[config.mk]
export PLATFORM = ihp-sg13g2
export DESIGN_NAME = forward_hazard_ctrl
export DESIGN_NICKNAME = d
export VERILOG_FILES = /design/src/rtl/forward_hazard_ctrl.sv
export SDC_FILE = /design/constraint.sdc
export NUM_CORES = 1
export LEC_CHECK = 0
export ABC_AREA = 1
export BUFFER_PORTS_ARGS = -buffer_cell sg13g2_buf_2
export CORE_AREA = 20 20 83 86
export DETAILED_ROUTE_END_ITERATION = 8
export DIE_AREA = 0 0 103 106
export PLACE_DENSITY = 0.76
export REMOVE_ABC_BUFFERS = 1
export SKIP_CTS_REPAIR_TIMING = 1
export SLEW_MARGIN = 40
export SYNTH_ARGS = -nofsm -noshare
export SYNTH_HDL_FRONTEND = slang
export SYNTH_SLANG_ARGS = --single-unit
[constraint.sdc]
create_clock -name clk -period 2.4 [get_ports clk]
set_clock_uncertainty 0.15 [all_clocks]
set_input_delay 0.24 -clock clk [delete_from_list [all_inputs] [get_ports clk]]
set_output_delay 0.24 -clock clk [all_outputs]
set_load 0.01 [all_outputs]
[src/rtl/forward_hazard_ctrl.sv]
// forward_hazard_ctrl
// Operand-forwarding and hazard control for the EXE stage of a 5-stage
// ARM pipeline. A shadow pipeline (EXE, MEM, WB slots) tracks the
// destination, write-back enable and load flag of in-flight instructions.
// Forwarding selects are registered so they line up with the consumer when
// it reaches EXE. The hazard flag is combinational; it freezes PC and IF/ID
// and bubbles EXE.
//
// There is no valid/ready handshake on this block: every input is sampled on
// every rising edge, and hazard is the only back-pressure signal.
//
// Select encoding for the EXE operand muxes:
//   00 = register-file value from ID, 01 = WB value, 10 = MEM value.
//   11 is never driven.
module forward_hazard_ctrl #(
  parameter int REG_ADDR_W = 4
) (
  input  logic                  clk,
  input  logic                  rst,
  input  logic                  forward_en,
  input  logic                  flush,
  input  logic [REG_ADDR_W-1:0] id_src1,
  input  logic [REG_ADDR_W-1:0] id_src2,
  input  logic                  id_two_src,
  input  logic [REG_ADDR_W-1:0] id_dest,
  input  logic                  id_wb_en,
  input  logic                  id_mem_r_en,
  output logic                  hazard,
  output logic [1:0]            sel_src1,
  output logic [1:0]            sel_src2,
  output logic [REG_ADDR_W-1:0] exe_dest_o,
  output logic [REG_ADDR_W-1:0] mem_dest_o,
  output logic [REG_ADDR_W-1:0] wb_dest_o
);

  localparam logic [1:0] SEL_REG = 2'b00;
  localparam logic [1:0] SEL_WB  = 2'b01;
  localparam logic [1:0] SEL_MEM = 2'b10;

  // EXE slot: all three fields are needed (load flag drives load-use).
  logic [REG_ADDR_W-1:0] exe_dest_q, exe_dest_d;
  logic                  exe_wb_en_q, exe_wb_en_d;
  logic                  exe_mem_r_q, exe_mem_r_d;

  // MEM slot: the load flag has no reader once the producer leaves EXE,
  // and the WB slot never participates in matching (the register file
  // handles write-through itself), so only the observable fields are kept.
  logic [REG_ADDR_W-1:0] mem_dest_q;
  logic                  mem_wb_en_q;
  logic [REG_ADDR_W-1:0] wb_dest_q;

  logic [1:0] sel_src1_q, sel_src1_d;
  logic [1:0] sel_src2_q, sel_src2_d;

  // Per-source matches against the EXE and MEM producers.
  logic m_exe1, m_exe2, m_mem1, m_mem2;

  // Match a used source against the producers in EXE and MEM.
  always_comb begin
    m_exe1 = exe_wb_en_q && (exe_dest_q == id_src1);
    m_mem1 = mem_wb_en_q && (mem_dest_q == id_src1);
    // An unused second operand can never match, whatever its field holds.
    m_exe2 = id_two_src && exe_wb_en_q && (exe_dest_q == id_src2);
    m_mem2 = id_two_src && mem_wb_en_q && (mem_dest_q == id_src2);
  end

  // Hazard: load-use only when forwarding, any in-flight producer otherwise.
  always_comb begin
    hazard = 1'b0;
    if (forward_en) begin
      hazard = exe_mem_r_q && (m_exe1 || m_exe2);
    end else begin
      hazard = m_exe1 || m_exe2 || m_mem1 || m_mem2;
    end
  end

  // Next-state: EXE slot load (or bubble) and forwarding selects.
  always_comb begin
    exe_dest_d  = id_dest;
    exe_wb_en_d = id_wb_en;
    exe_mem_r_d = id_mem_r_en;
    sel_src1_d  = SEL_REG;
    sel_src2_d  = SEL_REG;

    if (hazard || flush) begin
      exe_dest_d  = '0;
      exe_wb_en_d = 1'b0;
      exe_mem_r_d = 1'b0;
    end

    // The EXE producer is younger, so it wins over the MEM producer.
    if (!hazard && !flush && forward_en) begin
      if (m_exe1) begin
        sel_src1_d = SEL_MEM;
      end else if (m_mem1) begin
        sel_src1_d = SEL_WB;
      end

      if (m_exe2) begin
        sel_src2_d = SEL_MEM;
      end else if (m_mem2) begin
        sel_src2_d = SEL_WB;
      end
    end
  end

  // State register: slots shift every edge; reset clears everything.
  always_ff @(posedge clk) begin
    if (!rst) begin
      exe_dest_q  <= '0;
      exe_wb_en_q <= 1'b0;
      exe_mem_r_q <= 1'b0;
      mem_dest_q  <= '0;
      mem_wb_en_q <= 1'b0;
      wb_dest_q   <= '0;
      sel_src1_q  <= SEL_REG;
      sel_src2_q  <= SEL_REG;
    end else begin
      exe_dest_q  <= exe_dest_d;
      exe_wb_en_q <= exe_wb_en_d;
      exe_mem_r_q <= exe_mem_r_d;
      mem_dest_q  <= exe_dest_q;
      mem_wb_en_q <= exe_wb_en_q;
      wb_dest_q   <= mem_dest_q;
      sel_src1_q  <= sel_src1_d;
      sel_src2_q  <= sel_src2_d;
    end
  end

  assign sel_src1   = sel_src1_q;
  assign sel_src2   = sel_src2_q;
  assign exe_dest_o = exe_dest_q;
  assign mem_dest_o = mem_dest_q;
  assign wb_dest_o  = wb_dest_q;

endmodule

After elaboration in Yosys (flattened, before gate mapping)
Cells that the tools add are included.

Flip-flop bits (word level): 19. Bits in latches: 0. Bits in writable memories: 0. Memory bits (read-only): 0. Word-level logic and storage cells: 40. Memories: 0.

Add/sub/neg operators: 0. Multiply operators: 0. Div/mod/pow operators: 0. Magnitude comparators: 0. Equality and inequality tests: 4. Shift-type cells: 0. Muxes and demuxes: 5. Bitwise gates (word level): 2. Reduce and logical (&&, ||, !) cells: 19.

Operators by type and width (count): $eq A4 B4 Y1 (4); $logic_and A1 B1 Y1 (9); $reduce_or A3 Y1 (2); $logic_or A1 B1 Y1 (4); $mux W2 (2); $mux W1 (3); $logic_not A1 Y1 (2); $not A1 Y1 (2); $reduce_and A2 Y1 (1); $reduce_or A2 Y1 (1).

Logic depth before layout (Yosys ltp)
Gate-level depths: netlist of run 1.

Word-level depth: 11. Gate-level depth with buffers: 10.

Least setup slack after synthesis of run 1
OpenSTA, ideal clock, no wires.

Kind: flip-flop to flip-flop. From: register exe_dest_q[1], in the netlist exe_dest_o[1]. To: register sel_src2_q[1], in the netlist sel_src2[1]. Library setup time: 0.126 ns. Data arrival time: 0.816 ns. Required time: 2.124 ns. Slack: 1.308 ns. Stages on the path, launching flop included: 9. Cell sequence: dfrbpq_1 xor2_1 nor2_1 nand2_2 nand2_2 nand2_2 nand3_1 buf_8 nor3_2.

Cells in the longest elaborated chain, start to end: 10. Elaborated cells on any way between the ends: 14. Classes of those cells: eq/ne: 2; mux: 2; reduce/logical: 10.

RTL lines: from (decl) (line 41) `logic [REG_ADDR_W-1:0] exe_dest_q, exe_dest_d;`; from (signal assigned) (line 119) `exe_dest_q <= exe_dest_d;`; $eq A4 B4 Y1 (on tied branches) (line 60, 63); $logic_and A1 B1 Y1 (on tied branches) (line 60, 63); $logic_or A1 B1 Y1 (line 71, 73); $logic_or A1 B1 Y1 (2 in a row) (line 73) `hazard = m_exe1 || m_exe2 || m_mem1 || m_mem2;`; $mux W1 (line 70) `if (forward_en) begin`; $logic_not A1 Y1 (line 92) `if (!hazard && !flush && forward_en) begin`; $logic_and A1 B1 Y1 (2 in a row) (line 92); $reduce_and A2 Y1 (no line); to (signal assigned) (line 126) `sel_src2_q <= sel_src2_d;`; to (decl) (line 53) `logic [1:0] sel_src2_q, sel_src2_d;`.

Parallel ways exist; a longest one is shown, timed or not. A chain may end at the register's enable or synchronous reset.

Final worst setup path of run 1
From: register mem_dest_q[1], in the netlist mem_dest_o[1]. To: register exe_dest_q[1], in the netlist exe_dest_o[1].

Cells in the longest elaborated chain, start to end: 7. Elaborated cells on any way between the ends: 9. Classes of those cells: eq/ne: 2; mux: 1; reduce/logical: 6.

RTL lines: from (decl) (line 48) `logic [REG_ADDR_W-1:0] mem_dest_q;`; from (signal assigned) (line 122) `mem_dest_q <= exe_dest_q;`; $eq A4 B4 Y1 (line 61) `m_mem1 = mem_wb_en_q && (mem_dest_q == id_src1);`; $logic_and A1 B1 Y1 (line 61); $logic_or A1 B1 Y1 (line 73); $logic_or A1 B1 Y1 (*) (line 73); $mux W1 (*) (line 70); $logic_or A1 B1 Y1 (*) (line 85) `if (hazard || flush) begin`; $reduce_or A2 Y1 (no line) (*).

Every way passes the cells marked *; elsewhere a longest branch is shown, timed or not.

==> run_results.csv, run 1 <==
group,metric,value,unit
routing,metal4_length,64,um
routing,routed-via-count,759,
synthesis,synthesis.instances,112,
critical_path,family_with_the_most_delay_on_the_worst_path,"simple AND/OR/NAND/NOR gates",
pwr,power.total,0.5952,mW
grt,overflow_after_grt,0,
sta,grt_setup_unrepaired,"false",
critical_path,timing.setup.critical_path_class,"reg2reg",
routing,post-route-drc-count,0,
sta,timing_worst_slew_pin_value,269.3,ps
die,ioPinCount,36,
sta,fin_crit_sh,0.5884,
die,die_footprint,10920,um^2
grt,grt_pass1_wl,5.277,mm
pwr,p_leak,100.9,nW
routing,detail_route.wirelength.metal2,2.109,mm
finish,nNetsFinal,191,
sta,post_route_minimum_period,1412,ps
finish,area_growth,27.03,%
critical_path,worst_setup_path_startpoint,"mem_dest_o[1]",
cts,clock_tree_from_tritoncts,"done",
pwr,pwr_density_cell,262.4,nW/um^2
routing,drt-vias-per-instance,4.439,
critical_path,cpMaxStageDelayCell,"nand3_1",
critical_path,worstPathArrival,1320,ps
die,nWellTaps,0,
sta,max_slew_margin,0.8926,
synthesis,synth.avg_cell_area,15.94,um^2
sta,drv_fanout,0,
critical_path,critical_path.reg2reg.startpoint,"mem_dest_o[1]",
critical_path,critical_path.max_fanout,6,
routing,antenna_left,0,
cts,cts.clk_slew.worst_paths,60,ps
critical_path,worst_path_most_repeated_cell,"nand2_1",
cts,root_buffer,"buf_2",
cts,h_tree_depth,2,
pwr,irDropWorstVdd,2.428,mV
routing,firstDrtPassIters,4,
routing,wl_metal3,1.230,mm
routing,initialDrtViolationCount,34,
grt,grtUsageTotal,0.04653,
routing,top_signal_layer_used,"Metal4",
finish,antenna-diode-count,0,
critical_path,cp-end-kind,"flip-flop",
sta,whs,64.46,ps
synthesis,ys.flop_type,"dfrbpq_1",
synthesis,ys_ff_latch,19,
critical_path,cp_data_required_time,2300,ps
die,core_region_area,3774,um^2
sta,report.final.slew_viol_count,0,
finish,layout-drive-gt1-share,0.3684,
sta,max_freq,0.7081,GHz
placed_design,buffers_on_ports,35,
synthesis,yosys.cell_types.count,20,
synthesis,synth-seq-area-share,0.5213,
cts,cts_buffers,5,
die,die_h,106,um
sta,final-setup-viol-count,0,
critical_path,path_cells,"inv_2 -> o21ai_1 -> nor2_1 -> nand2_2 -> nand2_1 -> nand2_1 -> nand3_1 -> buf_1 -> nor2b_2",
critical_path,critical_path_cell_count,9,
placed_design,place_congestion,0.5345,
critical_path,path_buf_inv,2,
grt,grt_pass1_vias,797,
sta,finalHoldViolCount,0,
die,fp-row-count,16,
sta,fin_setup_tns,0,ps
finish,layout.cells.non_filler,171,
die,starting_density,0.4731,
routing,detail_route.wl_per_cell,19.91,um
worst_hold_path,hold_path_startpoint,"id_mem_r_en",
placed_design,post-place-cells,165,
die,die_w,103,um
critical_path,worst_r2r_path_depth,9,
synthesis,synth.cell_area,1785,um^2
cts,clock_sinks,19,
run,max-cap-violations,0,
grt,pin_count_of_the_biggest_net_entering_global_routing,8,
routing,wl,3.404,mm
critical_path,cpPeakStageDelay,250,ps
synthesis,ys.warnings.count,1,
critical_path,critical_path.endpoint,"exe_dest_o[1]",
worst_hold_path,min_path_type,"in2reg",
critical_path,start_kind,"flip-flop",
cts,ctsLongestPathBuffers,2,
grt,grt_antenna_before_repair,0,
cts,insertion_delay,180,ps
critical_path,worstReg2RegEnd,"exe_dest_o[1]",
critical_path,reg2reg_slack,990,ps
placed_design,half_perimeter_wire_length_of_the_detailed_placement_result,2.895,mm
run_status,outcome,"completed",
==> cell usage after synthesis (all sizes together), types with 2 or more instances <==
library cell | n | area (um^2)
nand2 | 31 | 243.1
dfrbpq | 19 | 930.8
inv | 18 | 116.1
nor2 | 9 | 72.58
nor2b | 9 | 103.4
xor2 | 6 | 87.09
nor3 | 5 | 74.39
nand3 | 4 | 36.29
nand2b | 3 | 27.22
o21ai | 3 | 27.22
buf | 2 | 30.84
xnor2 | 2 | 29.03
==> metal layers <==
| layer | track usage | up-vias |
|---|---|---|
| Metal1 | - | 446 |
| Metal2 | 0.1361 | 301 |
| Metal3 | 0.06155 | 12 |
| Metal4 | 0 | 0 |
| Metal5 | 0 | - |
==> cells by family (layout without fill, tap and decap cells) <==
kind of cell	after synthesis	count (layout)	share of synthesized area
and+or+nand+nor	61	61	0.3120
xor gates and xnor gates	8	8	0.06504
AOI/OAI and AO/OA	3	3	0.01524
DFF	19	19	0.5213
buffers and inverters	20	61	0.08232
other	1	19	0.004065
==> per-stage QoR <==
step                      utilization  setup slack, ps  area (um^2)
after CTS                      0.6010            974.6         2268
after global placement         0.5875            998.6         2217
after detailed placement       0.5875            928.9         2217
final                          0.6010            987.8         2268
after global routing           0.6010            901.3         2268
after floorplan                     -             1066         1885
==> worst min-delay path by stage <==
| stage | to | slack (ps) | cells past startpoint |
|---|---|---|---|
| 4_1_cts | exe_mem_r_q | 50 | 2 |
| 2_1_floorplan | mem_wb_en_q | 110 | 2 |
| 3_5_place_dp | mem_wb_en_q | 130 | 2 |
| 6_report | exe_mem_r_q | 60 | 2 |
| 3_3_place_gp | mem_wb_en_q | 120 | 2 |
| 5_1_grt | exe_mem_r_q | 40 | 2 |
==> layout by cell type, fill, tap and decap left out <==
master	count
nor2b_1	3
xnor2_1	2
tiehi	19
nand2_2	5
o21ai_1	3
nand2_1	26
nor2_2	2
nand3_1	4
nor3_1	1
nor2_1	7
buf_1	2
inv_4	2
inv_1	13
nor2b_2	6
nor3_2	4
buf_2	40
dfrbpq_1	19
xor2_1	6
nand2b_1	3
inv_2	4
==> power breakdown <==
group	internal, mW	switching, mW
logic	0.0245	0.0262
registers	0.434	0.00449
clock network	0.0426	0.0633
total	0.501	0.0939
==> layout make-up <==
type	count	area, um^2
Fill cell	224	1506
Clock inverter	1	5.443
Multi-Input combinational cell	72	700.4
Inverter	18	116.1
Clock buffer	5	45.36
Timing Repair Buffer	37	332.0
Sequential cell	19	930.8
Tie cell	19	137.9
==> state kept, by name, summed over array words and instances (netlist names) <==
register and count:
sel_src1 2, mem_dest_o 4, exe_dest_o 4, exe_mem_r_q 1
sel_src2 2, wb_dest_o 4, mem_wb_en_q 1, exe_wb_en_q 1
(Power assumes the default switching activity.)
==> run 2: changes to the inputs <==
- ABC_AREA: 1 -> 0
- PLACE_DENSITY: 0.76 -> 0.75
- clock period: 2.4 -> 1.25 ns (I/O delays scaled with it)
==> run_results.csv, run 2 <==
group,metric,value,unit
pwr,cellInternalPower,0.9786,mW
sta,report.final.slew_viol_count,0,
synthesis,synthesis.instances,89,
finish,nNetsFinal,190,
routing,drt-vias-per-instance,4.682,
synthesis,synth_largest_area_cell,"dfrbpq_1",
run,max-cap-violations,0,
finish,layout.cells.most_common,"buf_2",
die,core_region_area,3774,um^2
cts,clock_sinks,19,
sta,timing_worst_slew_pin_value,181.9,ps
routing,antenna_left,0,
sta,final-setup-viol-count,5,
grt,grt_antenna_before_repair,0,
critical_path,cpMaxStageDelayCell,"dfrbpq_2",
placed_design,half_perimeter_wire_length_of_the_detailed_placement_result,2.640,mm
cts,cts.clk_slew.worst_paths,70,ps
pwr,power.total,1.167,mW
grt,grtUsageTotal,0.04296,
routing,routed-via-count,796,
pwr,irDropWorstVdd,8.868,mV
pwr,switching_share_of_total_power,0.1617,
sta,drv_fanout,0,
grt,grt_pass1_vias,781,
synthesis,yosysMostFrequentCell,"dfrbpq_1",
synthesis,synth.avg_cell_area,18.51,um^2
finish,antenna-diode-count,0,
grt,grt_pass1_wl,4.896,mm
critical_path,timing.setup.critical_path_class,"reg2out",
finish,area_growth,47.03,%
sta,max_slew_margin,0.9275,
routing,initialDrtViolationCount,88,
critical_path,family_with_the_most_delay_on_the_worst_path,"buffers and inverters",
pwr,p_leak,98.93,nW
finish,layout.cells.most_common_list,"buf_2 (42), tiehi (19), dfrbpq_1 (16)",
routing,detail_route.wl_per_cell,20.56,um
cts,cts_buffers,5,
pwr,comb_power_share,0.099,
synthesis,ys_ff_latch,19,
placed_design,place_congestion,0.5268,
synthesis,synth_top_cells_by_count,"dfrbpq_1 (19), xor2_1 (13), nand2_1 (12)",
routing,post-route-drc-count,0,
die,die_footprint,10920,um^2
die,starting_density,0.4365,
synthesis,post-synth-top-area-fraction,0.5650,
critical_path,path_cells,"buf_2 -> xnor2_1 -> and3_1 -> a22oi_1 -> a221oi_1 -> buf_2 -> buf_8",
worst_hold_path,hold_path_startpoint,"flush",
die,ioPinCount,36,
sta,grt_setup_unrepaired,"true",
cts,ctsLongestPathBuffers,2,
pwr,switching_power,0.1888,mW
sta,whs,38.87,ps
critical_path,reg2reg_slack,-110,ps
worst_hold_path,min_path_type,"in2reg",
pwr,power_frac_seq,0.722,
critical_path,start_kind,"flip-flop",
grt,overflow_after_grt,0,
run_status,failed_checks,"setup timing",
critical_path,worst_path_most_repeated_cell,"buf_2",
synthesis,yosys.cell_types.count,18,
synthesis,ys.warnings.count,1,
cts,clock_tree_from_tritoncts,"done",
synthesis,synth-seq-area-share,0.5650,
sta,fin_crit_sh,1.156,
die,die_h,106,um
synthesis,synth.cell_area,1647,um^2
critical_path,path_buf_inv,3,
critical_path,worstPathArrival,1170,ps
critical_path,cp-end-kind,"output pin",
finish,final_util,0.6418,
sta,post_route_minimum_period,1445,ps
placed_design,buffers_on_ports,35,
sta,finalHoldViolCount,0,
cts,insertion_delay,190,ps
routing,wl,3.496,mm
pwr,pwr_density_cell,482.0,nW/um^2
die,die_w,103,um
pwr,share_clk_of_total_power,0.180,
synthesis,ys.flop_type,"dfrbpq_1",
placed_design,dpl_worst_slack,-41.15,ps
cts,h_tree_depth,2,
critical_path,cp_data_required_time,980,ps
die,fp-row-count,16,
routing,firstDrtPassIters,4,
grt,pin_count_of_the_biggest_net_entering_global_routing,9,
sta,max_freq,0.6920,GHz
finish,layout-drive-gt1-share,0.3059,
run_status,outcome,"complete, but fails checks",
critical_path,cpPeakStageDelay,220,ps
sta,postLayoutSetupSlackWorst,-195.2,ps
cts,root_buffer,"buf_2",
synthesis,synth.area.top_cells,"dfrbpq_1 (57%), xor2_1 (11%), and2_1 (6.1%), nand2_1 (5.3%), nor2_1 (3.5%)",
critical_path,worst_setup_path_startpoint,"exe_dest_o[2]",
critical_path,critical_path.reg2reg.startpoint,"exe_dest_o[2]",
die,nWellTaps,0,
critical_path,critical_path.max_fanout,5,
==> run 2: changes by cell type after synthesis, sizes merged, moves of 7 or more <==
cell | before | now
and2 | 0 | 11
inv | 18 | 2
nand2 | 31 | 12
nor2b | 9 | 1
xor2 | 6 | 13
==> run 2: kinds of logic (layout without fill, tap and decap cells) <==
family | after synthesis | count (layout) | synth area share
compound gates | 5 | 5 | 0.03630
buf+inv | 4 | 67 | 0.01762
simple gates | 44 | 44 | 0.2357
other cells | 1 | 19 | 0.004405
flops | 19 | 19 | 0.5650
xor+xnor | 16 | 16 | 0.1410
==> run 2: power groups by stage <==
stage | Sequential [mW] | Combinational, mW | Clock (mW)
6_report | 0.843 | 0.115 | 0.210
5_1_grt | 0.841 | 0.126 | 0.245
4_1_cts | 0.841 | 0.0923 | 0.214
3_5_place_dp | 0.855 | 0.0920 | 0
3_3_place_gp | 0.854 | 0.0903 | 0
2_1_floorplan | 0.856 | 0.0435 | 0
==> run 2: worst min-delay path: cells and delay by family <==
kind | cells | cell delay (ps)
AND/OR/NAND/NOR | 3 | 170
buffers and inverters | 1 | 50
==> run 2: final cells by class <==
class / instances / area (um^2)
fill: 198 / 1352
sequential: 19 / 936.2
multi-input combinational: 65 / 702.2
timing repair buffer: 59 / 584.2
tie: 19 / 137.9
clock buffer: 5 / 45.36
inverter: 2 / 10.89
clock inverter: 1 / 5.443
==> run 2: routing by layer <==
metal	routed length (um)	vias up	track usage
Metal4	70	0	0
Metal2	2300	326	0.1232
Metal5	0	-	0
Metal1	-	449	-
Metal3	1124	21	0.05859
==> run 2: final timing paths <==
kind                            cells after the start       endpoint
worst max-delay path                                7         hazard
worst min-delay path                                4    sel_src1[1]
worst max register to register                      9  exe_dest_o[3]
worst min register to register                      1  mem_dest_o[0]
==> run 2: per-stage QoR <==
step	TNS [ps]	std cells	instance area [um^2]
final	-547.2	170	2422
after global routing	-1092	170	2422
after CTS	-260.6	155	2195
after detailed placement	-41.15	149	2145
after global placement	0	149	2145
after floorplan	-729.7	105	1760
